## src/rtl/fgen_pkg.sv

```systemverilog
// Shared constants, FSM encoding and small helpers for the waveform generator front end.
package fgen_pkg;

  localparam int FW = 24;
  localparam int unsigned CLK_HZ = 50_000_000;
  localparam int unsigned CYCLES_PER_MS = CLK_HZ / 1000;

  localparam int unsigned DEBOUNCE_MS = 20;
  localparam int unsigned HOLD_MS = 500;
  localparam int unsigned REPEAT_MS = 100;

  localparam int unsigned DEBOUNCE_CYCLES_50M = DEBOUNCE_MS * CYCLES_PER_MS;
  localparam int unsigned HOLD_CYCLES_50M = HOLD_MS * CYCLES_PER_MS;
  localparam int unsigned REPEAT_CYCLES_50M = REPEAT_MS * CYCLES_PER_MS;

  typedef logic [2:0] fsm_state_t;
  localparam fsm_state_t IDLE = 3'd0;
  localparam fsm_state_t STEP_UP = 3'd1;
  localparam fsm_state_t STEP_DN = 3'd2;
  localparam fsm_state_t HOLD = 3'd3;
  localparam fsm_state_t REPEAT = 3'd4;
  localparam fsm_state_t LOCKED = 3'd5;

  // Button pair is always ordered {plus, minus}.
  localparam logic [1:0] PAIR_NONE = 2'b00;
  localparam logic [1:0] PAIR_PLUS = 2'b10;
  localparam logic [1:0] PAIR_MINUS = 2'b01;
  localparam logic [1:0] PAIR_BOTH = 2'b11;

  function automatic int unsigned max3(input int unsigned a, input int unsigned b,
                                       input int unsigned c);
    int unsigned m;
    m = (a > b) ? a : b;
    return (m > c) ? m : c;
  endfunction

  function automatic int unsigned cnt_width(input int unsigned max_count);
    if (max_count < 1) return 1;
    return $clog2(max_count + 1);
  endfunction

endpackage

```

## src/rtl/btn_sync_debounce.sv

```systemverilog
// Two-flop synchroniser and stability counter for the {plus, minus} button pair.
// pair_valid rises the first time any pair has been accepted since reset.
module btn_sync_debounce
  import fgen_pkg::*;
#(
  parameter int unsigned DEBOUNCE_CYCLES = DEBOUNCE_CYCLES_50M,
  parameter int unsigned CW = cnt_width(DEBOUNCE_CYCLES)
) (
  input  logic       clk,
  input  logic       reset,
  input  logic [1:0] raw,
  output logic [1:0] pair,
  output logic       pair_valid
);

  localparam logic [CW-1:0] DEB_C = CW'(DEBOUNCE_CYCLES);
  localparam logic [CW-1:0] ONE = CW'(1);

  logic [1:0] sync1;
  logic [1:0] sync2;
  logic [1:0] cand;
  logic [CW-1:0] cnt;
  logic [CW-1:0] cnt_next;

  // cnt holds the number of consecutive identical samples, so a change restarts it at 1.
  always_comb begin
    cnt_next = cnt;
    if (sync2 != cand) cnt_next = ONE;
    else if (cnt < DEB_C) cnt_next = cnt + ONE;
  end

  always_ff @(posedge clk) begin
    if (reset) begin
      sync1 <= 2'b00;
      sync2 <= 2'b00;
      cand <= 2'b00;
      cnt <= '0;
      pair <= PAIR_NONE;
      pair_valid <= 1'b0;
    end else begin
      sync1 <= raw;
      sync2 <= sync1;
      cand <= sync2;
      cnt <= cnt_next;
      if (cnt_next >= DEB_C) begin
        pair <= sync2;
        pair_valid <= 1'b1;
      end
    end
  end

endmodule

```

## src/rtl/freq_step_ctrl.sv

```systemverilog
// Push-button front end: debounced single step plus auto-repeat on a saturating
// frequency tuning word consumed by the phase accumulator.
module freq_step_ctrl
  import fgen_pkg::*;
#(
  parameter int unsigned FW = fgen_pkg::FW,
  parameter logic [FW-1:0] STEP = FW'(1024),
  parameter logic [FW-1:0] FW_MIN = FW'(1024),
  parameter logic [FW-1:0] FW_MAX = FW'(8388608),
  parameter logic [FW-1:0] FW_DEFAULT = FW'(65536),
  parameter int unsigned DEBOUNCE_CYCLES = DEBOUNCE_CYCLES_50M,
  parameter int unsigned HOLD_CYCLES = HOLD_CYCLES_50M,
  parameter int unsigned REPEAT_CYCLES = REPEAT_CYCLES_50M
) (
  input  logic          sysclk,
  input  logic          reset,
  input  logic          Bt_Plus,
  input  logic          Bt_Minus,
  output logic [FW-1:0] freq_word,
  output logic          freq_update,
  output logic          at_min,
  output logic          at_max
);

  if (FW_MIN > FW_DEFAULT || FW_DEFAULT > FW_MAX || STEP == '0) begin : g_param_check
    $error("freq_step_ctrl: need FW_MIN <= FW_DEFAULT <= FW_MAX and STEP >= 1");
  end

  localparam int unsigned CW = cnt_width(max3(DEBOUNCE_CYCLES, HOLD_CYCLES, REPEAT_CYCLES));
  localparam logic [CW-1:0] HOLD_C = CW'(HOLD_CYCLES);
  localparam logic [CW-1:0] REPEAT_C = CW'(REPEAT_CYCLES);
  localparam logic [CW-1:0] ONE = CW'(1);

  logic [1:0] pair;
  logic pair_valid;
  fsm_state_t state;
  fsm_state_t state_next;
  logic armed;
  logic dir_up;
  logic [1:0] dir_pair;
  logic [CW-1:0] timer;
  logic step_en;
  logic load_hold;
  logic load_repeat;
  logic [FW:0] sum_up;
  logic [FW:0] dec_floor;
  logic [FW-1:0] inc_word;
  logic [FW-1:0] dec_word;
  logic [FW-1:0] new_word;
  logic changed;

  btn_sync_debounce #(
    .DEBOUNCE_CYCLES(DEBOUNCE_CYCLES),
    .CW(CW)
  ) u_debounce (
    .clk(sysclk),
    .reset(reset),
    .raw({Bt_Plus, Bt_Minus}),
    .pair(pair),
    .pair_valid(pair_valid)
  );

  assign dir_pair = dir_up ? PAIR_PLUS : PAIR_MINUS;

  always_ff @(posedge sysclk) begin
    if (reset) state <= IDLE;
    else state <= state_next;
  end

  always_comb begin
    state_next = state;
    case (state)
      IDLE: begin
        if (armed) begin
          case (pair)
            PAIR_PLUS: state_next = STEP_UP;
            PAIR_MINUS: state_next = STEP_DN;
            PAIR_BOTH: state_next = LOCKED;
            default: state_next = IDLE;
          endcase
        end
      end
      STEP_UP, STEP_DN: state_next = HOLD;
      HOLD, REPEAT: begin
        // Any change away from the held button wins over a step due this cycle.
        if (pair != dir_pair) state_next = (pair == PAIR_BOTH) ? LOCKED : IDLE;
        else if (timer == '0) state_next = REPEAT;
      end
      LOCKED: if (pair == PAIR_NONE) state_next = IDLE;
      default: state_next = IDLE;
    endcase
  end

  always_comb begin
    step_en = 1'b0;
    load_hold = 1'b0;
    load_repeat = 1'b0;
    case (state)
      STEP_UP, STEP_DN: begin
        step_en = 1'b1;
        load_hold = 1'b1;
      end
      HOLD, REPEAT: begin
        if (pair == dir_pair && timer == '0) begin
          step_en = 1'b1;
          load_repeat = 1'b1;
        end
      end
      default: ;
    endcase
  end

  // armed stays low after reset until a released pair has really been accepted,
  // so a button still held through reset cannot start a step.
  always_ff @(posedge sysclk) begin
    if (reset) begin
      armed <= 1'b0;
      dir_up <= 1'b0;
      timer <= '0;
    end else begin
      armed <= armed | (pair_valid & (pair == PAIR_NONE));
      if (state_next == STEP_UP) dir_up <= 1'b1;
      else if (state_next == STEP_DN) dir_up <= 1'b0;
      if (load_hold) timer <= HOLD_C;
      else if (load_repeat) timer <= REPEAT_C;
      else if (timer != '0) timer <= timer - ONE;
    end
  end

  always_comb begin
    sum_up = {1'b0, freq_word} + {1'b0, STEP};
    dec_floor = {1'b0, FW_MIN} + {1'b0, STEP};
    inc_word = (sum_up > {1'b0, FW_MAX}) ? FW_MAX : sum_up[FW-1:0];
    dec_word = ({1'b0, freq_word} < dec_floor) ? FW_MIN : (freq_word - STEP);
    new_word = dir_up ? inc_word : dec_word;
    changed = step_en && (new_word != freq_word);
  end

  always_ff @(posedge sysclk) begin
    if (reset) begin
      freq_word <= FW_DEFAULT;
      freq_update <= 1'b0;
      at_min <= (FW_DEFAULT == FW_MIN);
      at_max <= (FW_DEFAULT == FW_MAX);
    end else begin
      freq_update <= changed;
      if (changed) begin
        freq_word <= new_word;
        at_min <= (new_word == FW_MIN);
        at_max <= (new_word == FW_MAX);
      end
    end
  end

endmodule

```

## config.mk

```make
export PLATFORM = ihp-sg13g2
export DESIGN_NAME = freq_step_ctrl
export DESIGN_NICKNAME = d
export VERILOG_FILES = /design/src/rtl/fgen_pkg.sv /design/src/rtl/btn_sync_debounce.sv /design/src/rtl/freq_step_ctrl.sv
export SDC_FILE = /design/constraint.sdc
export NUM_CORES = 1
export LEC_CHECK = 0
export BUFFER_PORTS_ARGS = -buffer_cell sg13g2_buf_2
export CORE_ASPECT_RATIO = 0.7
export CORE_MARGIN = 25
export CORE_UTILIZATION = 48
export CTS_CLUSTER_SIZE = 6
export DETAILED_ROUTE_END_ITERATION = 12
export GPL_TIMING_DRIVEN = 0
export PLACE_DENSITY = 0.74
export RECOVER_POWER = 25
export SYNTH_ARGS = -nofsm -noshare
export SYNTH_HDL_FRONTEND = slang
export SYNTH_HIERARCHICAL = 1
export SYNTH_SLANG_ARGS = --single-unit
```

## constraint.sdc

```tcl
create_clock -name sysclk -period 2.3 [get_ports sysclk]
set_input_delay 0.23 -clock sysclk [delete_from_list [all_inputs] [get_ports sysclk]]
set_output_delay 0.23 -clock sysclk [all_outputs]
set_load 0.05 [all_outputs]
```

==> results.txt, run 1 <==
Outcome: finished with violations
Failing checks: max-fanout violations
Part of the power in the clock network: 27.7%
GP Congestion: 0.5272
Final setup TNS: 0 ns
Clock buffer depth: 2
Share of cells above drive strength 1: 9.010%
TritonRoute pass-1 iters: 5
Die Ht: 174.0 microns
Initial Util: 49.34%
CTS Sinks: 91
Leading area contributor after synthesis: dfrbpq_1
Sequential power share: 45.9%
Yosys cell types: 34
Port buffer count: 29
Slew @ Worst Pin: 0.3628 ns
Core box area: 21370 sq um
Clock Skews: 0.004368 ns
Vias in the first global route: 5720
Area added between synthesis and finish: 20.28%
Max-cap violations: 0
Tot Pwr: 5.563 mW
Antenna violations before repair: 0
DP Worst Slack: -0.2444 ns
Routed WL: 22.70 mm
Grt total ovfl: 0
Max-slew violations: 0
Tapcell count: 0
Post-layout min period: 2.201 ns
Endpoint class of the critical path: flip-flop
RSZ-0062 raised after global routing: false
Reg2reg setup slack: 0.1 ns
Hold Vio Cnt, Final: 0
Cts bufs inserted: 17
Pin count of the biggest net entering global routing: 17
First-pass GRT wire length: 36.24 mm
Dpl cells: 869
Switching Fraction: 26.65%
Tcrit/Tclk final: 95.69%
Yosys warns: 4
Sw Pwr: 1.482 mW
Top area cells in the synthesized netlist: dfrbpq_1 (42%), a21oi_1 (5.1%), nor2_1 (4.4%), nor3_1 (4.4%), o21ai_1 (4.2%)
Relative slew slack: 85.53%
PD cells: 438.8 nW/um^2
# IOs: 31
Root buffer cell: buf_8
Worst EP required: 2.46 ns
Peak VDD IR: 16.69 mV
Vias: 5711
Netlist area before placement: 10540 sq um
CP arrival: 2.37 ns
CTS tree: built
Total track usage: 7.631%
Vias per cell: 6.353
Post-Layout Cell Count: 899
Post-DRT Antenna Nets: 0
Mapped Cells: 708
Diode count: 0
Fmax: 454.4 MHz
Combinational power share: 26.3%
Area share of the largest cell type after synthesis: 42.29%
DR iter-0 viols: 470
Die width: 227.1 microns
Die footprint: 39520 sq um
Worst-path fanout max: 8
#FFs+latches synth: 91
Clk pin slew, worst setup/hold paths: 0.03 ns
Hold WC Path Type: in -> reg
Per-cell routed wire length: 25.25 microns
Mapped Avg Cell Area: 14.89 sq um
Post-route DRC: 0
Final #Nets: 900
H-tree depth: 4
Dominant synthesized flop cell: dfrbpq_1
Worst Slack Setup Final: 0.09911 ns
Std cell rows: 32
Int Pwr: 4.080 mW
Static leakage: 608.2 nW
# setup viols final: 0
Clock Latency Late Sink: 0.30 ns
Post-DP HPWL: 17.12 mm
CP Launch Type: flip-flop
Crit Path Class: reg -> reg
Pins over their fanout limit: 1
Sequential share of the synthesized area: 42.29%
==> kinds of logic (layout without fill, tap and decap cells) <==
logic type                after synthesis  count (layout)  synth area share [%]
and+or+nand+nor                       353             353                 31.88
xor gates and xnor gates               20              20                 2.754
other                                   2              91                0.1377
DFF                                    91              91                 42.29
buffers and inverters                  91             193                 7.659
muxes                                  16              16                 2.754
AOI/OAI and AO/OA                     135             135                 12.53
==> cell usage in the layout, fill, tap and decap left out, drive strengths merged <==
cell type and n:
tiehi 91, inv 36, and4 10, or4 8, nand3b 8, and3 5
mux2 16, nor2 67, o21ai 49, xnor2 10, nor4 28, nand3 31
buf 157, or3 7, xor2 10, nor2b 21, a21o 10, nand2 43
or2 5, dfrbpq 91, a22oi 9, and2 30, a21oi 59, nand2b 15
nand4 23, nor3 52, a221oi 8
==> flip-flops by register name, summed over array words and instances, names as in the netlist <==
| signal | cells |
|---|---|
| timer | 25 |
| u_debounce/cnt | 25 |
| freq_word | 24 |
| state | 3 |
| u_debounce/cand | 2 |
| u_debounce/pair | 2 |
| u_debounce/sync1 | 2 |
| u_debounce/sync2 | 2 |
| armed | 1 |
| at_max | 1 |
| at_min | 1 |
| dir_up | 1 |
| freq_update | 1 |
| u_debounce/pair_valid | 1 |
==> what timing repair did <==
item / CTS / global route
hold buffers: 0 / 0
endpoints found under the setup margin: 22 / 25
setup buffers: 1 / 8
gates resized for setup: 7 / 18
pin swaps: 1 / 9
==> metrics by stage <==
stage	utilization [%]	hold slack (ns)	area [sq um]
2_1_floorplan	-	0.2464	11190
3_3_place_gp	53.59	0.2477	11450
3_5_place_dp	55.05	0.2536	11760
4_1_cts	58.87	0.06490	12580
5_1_grt	59.34	0.06473	12680
6_report	59.34	0.08327	12680
==> Yosys cell counts (all sizes together) (23+ instances only) <==
cell type and n:
a21oi 59, and2 30, buf 60, dfrbpq 91
inv 31, nand2 43, nand3 31, nand4 23
nor2 67, nor3 52, nor4 28, o21ai 49
==> power by group through the flow <==
stage	logic, mW	clock network, mW	registers, mW
2_1_floorplan	0.979	0	2.60
3_3_place_gp	1.28	0	2.56
3_5_place_dp	1.36	0	2.57
4_1_cts	1.38	1.57	2.55
5_1_grt	1.60	1.63	2.57
6_report	1.47	1.54	2.55
==> final cells by class <==
class,instances,area (sq um)
Fill cell,1161,8687
Multi-Input combinational cell,524,5334
Sequential cell,91,4458
Clock buffer,17,749.3
Tie cell,91,660.4
Timing Repair Buffer,80,642.3
Buffer,60,638.7
Inverter,31,168.7
Clock inverter,5,27.22
==> layer usage <==
| metal | vias up | part of all wire, % | routed length (microns) | track usage [%] |
|---|---|---|---|---|
| Metal1 | 2855 | - | - | - |
| Metal2 | 2522 | 48 | 10790 | 17.93 |
| Metal3 | 317 | 45 | 10210 | 12.60 |
| Metal4 | 17 | 6.9 | 1562 | 0.4728 |
| Metal5 | - | 0.65 | 148 | 0.07897 |
==> path summary, 6_finish.rpt <==
path | from | endpoint | cells past startpoint
max | freq_word[13] | at_max | 14
max reg2reg | freq_word[13] | at_max | 14
min | Bt_Plus | u_debounce/sync1[1] | 2
min reg2reg | u_debounce/sync1[1] | u_debounce/sync2[1] | 1
==> critical path, cell delays in order, from the launching register on <==
cell,delay (ns)
dfrbpq_1,0.22
buf_2,0.10
buf_2,0.13
nand4_1,0.12
buf_2,0.11
buf_2,0.13
nor4_2,0.15
a21o_1,0.17
buf_4,0.10
buf_2,0.13
a22oi_1,0.10
o21ai_1,0.12
nand3_1,0.14
or4_1,0.25
o21ai_1,0.11
Note: power is estimated with default switching activity, not from simulation.
==> run 2, diff against run 1 <==
--- a/config.mk
+++ b/config.mk
@@ -16,5 +16,4 @@
 export RECOVER_POWER = 25
 export SYNTH_ARGS = -nofsm -noshare
 export SYNTH_HDL_FRONTEND = slang
-export SYNTH_HIERARCHICAL = 1
 export SYNTH_SLANG_ARGS = --single-unit
==> run 2 against run 1 <==
  * The run still ends with max-fanout violations unresolved
  * Utilization rose by 0.73 points
  * Sequential share of layout area up 1.4 points
  * Via count down 11%
  * Synthesized area decreased by 3.5%
  * Synthesized cell count is 6.8% lower
  * Global-route usage fell by 0.27 points
  * Fmax is 0.92% lower
  * Worst hold slack got worse by 0.0018 ns
  * Critical endpoint unchanged
  * Highest routed layer unchanged
==> results.txt, run 2 <==
CTS tree: built
Simple-Gate Fraction of Synth Area: 30.30% (-1.6 points)
Port buffer count: 29 (unchanged)
CP bufs+invs: 5 (-1)
Total track usage: 7.361% (-0.27 points)
Hold WC Path Type: in -> reg
Delay-heaviest family, CP: simple AND/OR/NAND/NOR gates
Max-slew violations: 0 (unchanged)
Cts bufs inserted: 17 (unchanged)
Std cell rows: 31 (-3.1%)
Mapped Cells: 660 (-6.8%)
DR iter-0 viols: 482 (+2.6%)
Slew @ Worst Pin: 0.5172 ns (+0.1544 ns)
Biggest regs: timer (25), u_debounce.cnt (25), freq_word (24)
Crit Path Class: reg -> reg
Largest family of logic cells by synthesized area: simple AND/OR/NAND/NOR gates
Pins over their fanout limit: 1 (unchanged)
Endpoint class of the critical path: flip-flop
Share of cells above drive strength 1: 8.038% (-0.97 points)
Grt total ovfl: 0 (unchanged)
PD cells: 377.3 nW/um^2 (-14%)
RR Endpoint: at_max
Top area cells in the synthesized netlist: dfrbpq_1 (44%), nor2_1 (6.0%), a21oi_1 (4.5%), nand2_1 (4.4%), o21ai_1 (3.6%)
Filler Cell Count: 1075 (-7.4%)
Most common cell after layout, fill and taps aside: buf_1
Combinational power share: 13.5% (-13 points)
#FFs+latches synth: 91 (unchanged)
Pin count of the biggest net entering global routing: 17 (unchanged)
TritonRoute pass-1 iters: 5 (unchanged)
Relative slew slack: 79.37% (-6.2 points)
Worst-path fanout max: 8 (unchanged)
Hold Crit Start: Bt_Minus
Worst-path cell chain: buf_1, buf_1, nor4_2, nand3_1, nand3b_1, a221oi_1, and3_1, a21oi_2, buf_8, buf_8, buf_4, nand4_1, o21ai_1
R2R depth: 13 (-1)
CP Launch Type: flip-flop
Post-synthesis compound-gate area fraction: 11.01% (-1.5 points)
H-tree depth: 4 (unchanged)
Hold slack: 0.08144 ns (-0.001822 ns)
Die width: 224.0 microns (-1.4%)
Post-layout min period: 2.221 ns (+0.02040 ns)
# IOs: 31 (unchanged)
Slowest stage delay, CP: 0.29 ns (+0.04 ns)
Post-DP HPWL: 15.70 mm (-8.3%)
Worst r2r src: freq_word[12]
Vias in the first global route: 5216 (-8.8%)
Final #Nets: 847 (-5.9%)
Sequential share of the synthesized area: 43.84% (+1.6 points)
Post-DRT Antenna Nets: 0 (unchanged)
Commonest cells post-synth: dfrbpq_1 (91), nor2_1 (84), nand2_1 (61)
Vias per cell: 6.035 (-5.0%)
Metal2 WL: 9.287 mm (-14%)
Sw Pwr: 0.9103 mW (-39%)
Leading area contributor after synthesis: dfrbpq_1
Worst EP required: 2.47 ns (about the same)
Max layer used: Metal5
Clock Skews: 0.007287 ns (+0.002919 ns)
Dominant synthesized flop cell: dfrbpq_1
Area added between synthesis and finish: 19.95%
Tot Pwr: 4.601 mW (-17%)
Netlist area before placement: 10170 sq um (-3.5%)
Peak VDD IR: 12.97 mV (-22%)
Diode count: 0 (unchanged)
Top-count cell post-synth: dfrbpq_1
Die Ht: 171.8 microns (-1.3%)
Yosys cell types: 38 (+12%)
Metal4 Routed Length: 839 microns (-46%)
Part of the power in the clock network: 33.2% (+5.5 points)
Clock Latency Late Sink: 0.30 ns (about the same)
GP Congestion: 0.5315 (+0.82%)
Core box area: 20310 sq um (-5.0%)
Max-cap violations: 0 (unchanged)
Initial Util: 50.08% (+0.74 points)
Hold path cells: 2 (unchanged)
Switching Fraction: 19.78% (-6.9 points)
Xor/xnor share of the synthesized area: 5.425% (+2.7 points)
Per-cell routed wire length: 24.05 microns (-4.7%)
Die footprint: 38470 sq um (-2.7%)
Multiplexer area fraction after synthesis: 1.802% (-0.95 points)
Hold Vio Cnt, Final: 0 (unchanged)
Fmax: 450.2 MHz (-0.92%)
Tcrit/Tclk final: 96.58% (+0.89 points)
Routed WL: 20.35 mm (-10%)
Worst Hold Path EP: u_debounce.sync1[0]
Post-route DRC: 0 (unchanged)
Root buffer cell: buf_8
Clk pin slew, worst setup/hold paths: 0.03 ns (about the same)
Static leakage: 576.9 nW (-5.1%)
CP arrival: 2.39 ns (+0.02 ns)
Commonest cells after routing, fill and taps aside: buf_1 (96), dfrbpq_1 (91), tiehi (91)
Reg2reg setup slack: 0.08 ns (-0.02 ns)
Routed wl Metal3: 9.952 mm (-2.5%)
Yosys warns: 1 (-3)
Slowest CP cell: nor4_2
Outcome: finished with violations
Mapped Avg Cell Area: 15.41 sq um (+3.5%)
CTS Sinks: 91 (unchanged)
Antenna violations before repair: 0 (unchanged)
# setup viols final: 0 (unchanged)
Clock buffer depth: 2 (unchanged)
Crit path depth: 13 (-1)
Failing checks: max-fanout violations
Vias: 5106 (-11%)
First-pass GRT wire length: 33.22 mm (-8.3%)
Sequential power share: 53.3% (+7.4 points)
Area share of the largest cell type after synthesis: 43.84% (+1.6 points)
Tapcell count: 0 (unchanged)
Int Pwr: 3.691 mW (-9.6%)
-- run 2: cell types whose count changed in the layout (fill, tap and decap cells not counted), sizes merged, moves of 9 or more --
cell,before,now
nor4,28,15
nor2,67,84
nand2,43,61
buf,157,143
nor3,52,30
xor2,10,20
inv,36,26
o21ai,49,40
-- run 2: how the worst max path moves through the flow --
stage	from	endpoint	slack [ns]
final	freq_word[12]	at_max	0.08
after global routing	freq_word[12]	at_max	-0.003
after CTS	timer[16]	at_max	0.009
after detailed placement	freq_word[13]	at_max	-0.33
after global placement	freq_word[13]	at_max	0.06
after floorplan	freq_word[13]	at_min	0.36
-- run 2: cell families after synthesis --
kind of cell	count (synthesis)
AND/OR/NAND/NOR	334
AO/OA/AOI/OAI	113
flip-flops	91
buffers and inverters	73
XOR/XNOR	38
multiplexers	10
other	1
-- run 2: stage by stage --
step	instances	TNS [ns]	setup slack [ns]	util (%)	cell area [sq um]
after global placement	779	0	0.06497	54.59	11080
after CTS	839	0	0.009128	59.93	12170
after floorplan	750	0	0.3551	-	10820
after global routing	846	-0.002536	-0.002536	60.07	12200
final	846	0	0.07871	60.07	12200
after detailed placement	810	-1.070	-0.3288	55.70	11310
-- run 2: repair_timing --
item                                    in CTS  in global routing
setup buffers                                7                  7
pin swaps                                    7                  6
hold buffers                                 0                  0
endpoints found under the setup margin       8                 15
gates resized for setup                      6                  9
-- run 2: power groups by stage --
stage	clock network (mW)	registers (mW)	logic, mW
detailed placement	0	2.47	0.615
global placement	0	2.46	0.575
floorplan	0	2.45	0.498
global route	1.62	2.47	0.709
CTS	1.56	2.45	0.620
finish	1.53	2.45	0.621
-- run 2: final cells by class --
cell class / count / area, sq um / share of cell area, %
Multi-Input combinational cell: 495 / 4982 / 40.85
Sequential cell: 91 / 4458 / 36.55
Clock buffer: 17 / 749.3 / 6.144
Tie cell: 91 / 660.4 / 5.415
Buffer: 52 / 635.0 / 5.207
Timing Repair Buffer: 74 / 567.9 / 4.656
Inverter: 21 / 116.1 / 0.9521
Clock inverter: 5 / 27.22 / 0.2231
-- run 2: routing by layer --
| metal | up-vias | GRT usage, % |
|---|---|---|
| Metal1 | 2632 | - |
| Metal2 | 2229 | 16.77 |
| Metal3 | 217 | 12.85 |
| Metal4 | 28 | 0.1862 |
| Metal5 | - | 0.08907 |
-- run 2: worst reg2reg max path, stage delays in order, from the launching register on --
cell and delay, ns:
dfrbpq_1 0.23, buf_1 0.12, buf_1 0.17, nor4_2 0.29, nand3_1 0.19, nand3b_1 0.09
a221oi_1 0.11, and3_1 0.12, a21oi_2 0.09, buf_8 0.12, buf_8 0.08, buf_4 0.12
nand4_1 0.22, o21ai_1 0.14
==> run 3, diff against run 2 <==
--- a/config.mk
+++ b/config.mk
@@ -6,13 +6,14 @@
 export NUM_CORES = 1
 export LEC_CHECK = 0
 export BUFFER_PORTS_ARGS = -buffer_cell sg13g2_buf_2
+export CAP_MARGIN = 40
 export CORE_ASPECT_RATIO = 0.7
 export CORE_MARGIN = 25
-export CORE_UTILIZATION = 48
+export CORE_UTILIZATION = 60
 export CTS_CLUSTER_SIZE = 6
 export DETAILED_ROUTE_END_ITERATION = 12
 export GPL_TIMING_DRIVEN = 0
-export PLACE_DENSITY = 0.74
+export PLACE_DENSITY = 0.89
 export RECOVER_POWER = 25
 export SYNTH_ARGS = -nofsm -noshare
 export SYNTH_HDL_FRONTEND = slang
==> run 3 against run 2 <==
  * The flow still finishes with violations (max-fanout violations)
  * Routed wire length grew 3.9%
  * Clock skew shrank 0.0016 ns
  * Worst hold slack gained 0.0036 ns
  * Sequential power hardly changed
  * Die area fell by 15%
  * Sequential share of layout area decreased by 0.21 points
  * Via count grew 5.7%
  * Clock power about the same
  * Setup slack better by 0.0083 ns
  * Non-clock buffer count increased by 11
  * Critical endpoint unchanged
  * Largest power group unchanged
==> results.txt, run 3 (synthesis gave the netlist of run 2 again) <==
Hold WC Path Type: in -> reg
Area of the multi-input gates: 4964 sq um (-0.36%)
CP Launch Type: flip-flop
Clock Skews: 0.005733 ns (-0.001554 ns)
Vias: 5395 (+5.7%)
Delay-heaviest family, CP: buffers and inverters
Clock Latency Late Sink: 0.30 ns (about the same)
TritonRoute pass-1 iters: 5 (unchanged)
Failing checks: max-fanout violations
Worst-path fanout max: 8 (unchanged)
GP Congestion: 0.5479 (+3.1%)
Std cell rows: 28 (-9.7%)
# IOs: 31 (unchanged)
Tcrit/Tclk final: 96.22% (-0.36 points)
CTS tree: built
Die Ht: 158.9 microns (-7.5%)
Slowest CP cell: dfrbpq_1
Worst r2r src: freq_word[21]
Commonest cells after routing, fill and taps aside: buf_1 (104), tiehi (91), dfrbpq_1 (90)
PD cells: 375.8 nW/um^2 (-0.38%)
Diode count: 0 (unchanged)
Max layer used: Metal5
Vias in the first global route: 5301 (+1.6%)
Antenna violations before repair: 0 (unchanged)
Max-cap violations: 0 (unchanged)
Final #Nets: 858 (+1.3%)
Filler Cell Count: 723 (-33%)
Cts bufs inserted: 17 (unchanged)
Most common cell after layout, fill and taps aside: buf_1
Static leakage: 339.7 nW (-41%)
RR Endpoint: at_max
Grt total ovfl: 0 (unchanged)
Core box area: 16410 sq um (-19%)
Finished Core Util: 74.78% (+15 points)
H-tree depth: 4 (unchanged)
Metal2 WL: 9.672 mm (+4.1%)
Hold Crit Start: Bt_Minus
DR iter-0 viols: 622 (+29%)
FF/Latch Area: 4460 sq um (about the same)
Die width: 205.6 microns (-8.2%)
Clock buffer depth: 2 (unchanged)
Root buffer cell: buf_8
Relative slew slack: 80.33% (+0.96 points)
Post-CTS Hold Buffers: 0 (unchanged)
Pin count of the biggest net entering global routing: 17 (unchanged)
Clk pin slew, worst setup/hold paths: 0.03 ns (about the same)
Per-cell routed wire length: 24.67 microns (+2.5%)
R2R depth: 15 (+2)
Fmax: 451.9 MHz (+0.38%)
Slew @ Worst Pin: 0.4931 ns (-0.02403 ns)
Die footprint: 32670 sq um (-15%)
Reg2reg setup slack: 0.09 ns (about the same)
Post-layout min period: 2.213 ns (-0.008299 ns)
CTS Sinks: 91 (unchanged)
Worst EP required: 2.46 ns (about the same)
Hold slack: 0.08509 ns (+0.003650 ns)
Metal4 Routed Length: 1.541 mm (+84%)
CP arrival: 2.37 ns (-0.02 ns)
Post-route DRC: 0 (unchanged)
Pins over their fanout limit: 1 (unchanged)
Worst Hold Path EP: u_debounce.sync1[0]
Biggest regs: timer (25), u_debounce.cnt (25), freq_word (24)
Peak VDD IR: 13.89 mV (+7.1%)
Hold Vio Cnt, Final: 0 (unchanged)
Share of cells above drive strength 1: 8.051% (+0.014 points)
Crit Path Class: reg -> reg
Area added between synthesis and finish: 20.68%
Post-DRT Antenna Nets: 0 (unchanged)
Outcome: finished with violations
# setup viols final: 0 (unchanged)
Port buffer count: 29 (unchanged)
First-pass GRT wire length: 33.92 mm (+2.1%)
CP bufs+invs: 7 (+2)
Slowest stage delay, CP: 0.19 ns (-0.10 ns)
Tapcell count: 0 (unchanged)
Dpl cells: 810 (unchanged)
Routed WL: 21.14 mm (+3.9%)
Hold path cells: 2 (unchanged)
Max-slew violations: 0 (unchanged)
Post-Layout Cell Count: 857 (+1.3%)
Crit path top cell by count: buf_8
Post-DP HPWL: 16.31 mm (+3.9%)
Routed wl Metal3: 9.386 mm (-5.7%)
Vias per cell: 6.295 (+4.3%)
Endpoint class of the critical path: flip-flop
Initial Util: 61.96% (+12 points)
Total track usage: 8.782% (+1.4 points)
Worst-path cell chain: buf_8, buf_1, nor3_2, nand4_1, buf_2, buf_2, nand2_2, a221oi_1, and3_1, a21oi_1, buf_8, buf_8, buf_4, nand4_1, o21ai_1
## run 3: power by group
| group | internal, mW | switching (mW) |
|---|---|---|
| Clock | 1.05 | 0.474 |
| Sequential | 2.37 | 0.0850 |
| Combinational | 0.275 | 0.362 |
## run 3: metrics by stage
step	total power, mW	cell area [sq um]	worst slack [ns]	TNS [ns]
floorplan	2.947	10820	0.3551	0
global placement	3.032	11080	0.1058	0
global route	4.795	12270	-0.02556	-0.02556
finish	4.612	12270	0.08701	0
CTS	4.629	12170	0.002802	0
detailed placement	3.091	11310	-0.3367	-1.278
## run 3: worst max path at each step
stage	startpoint	endpoint	slack, ns	depth (start not counted)
2_1_floorplan	freq_word[13]	at_min	0.36	11
3_3_place_gp	freq_word[13]	at_max	0.11	12
3_5_place_dp	freq_word[13]	at_max	-0.34	14
4_1_cts	freq_word[13]	at_max	0.003	11
5_1_grt	freq_word[18]	at_max	-0.03	11
6_report	freq_word[21]	at_max	0.09	15
## run 3: cell type report
| type | instances | share of cell area (%) |
|---|---|---|
| inverter | 21 | 0.9463 |
| multi-input combinational | 495 | 40.46 |
| clock inverter | 5 | 0.2218 |
| clock buffer | 17 | 6.107 |
| tie | 91 | 5.382 |
| buffer | 51 | 5.116 |
| timing repair buffer | 86 | 5.427 |
| sequential | 91 | 36.34 |
## run 3: timing repair
item / 4_1_cts / 5_1_grt
setup buffers: 5 / 21
cloned: 0 / 0
setup endpoints to repair: 11 / 4
gates resized for setup: 10 / 3
pin swaps: 9 / 11
## run 3: routing by layer
layer | up-vias | track usage, %
Metal1 | 2656 | -
Metal2 | 2360 | 20.50
Metal3 | 335 | 14.23
Metal4 | 44 | 0.4776
Metal5 | - | 0.5226
## run 3: worst register-to-register path, delay by kind of cell, from the launching register on
| kind | cells | stage delay [ns] |
|---|---|---|
| AO/OA/AOI/OAI | 3 | 0.37 |
| buffers and inverters | 7 | 0.81 |
| flip-flops | 1 | 0.19 |
| AND/OR/NAND/NOR | 5 | 0.72 |
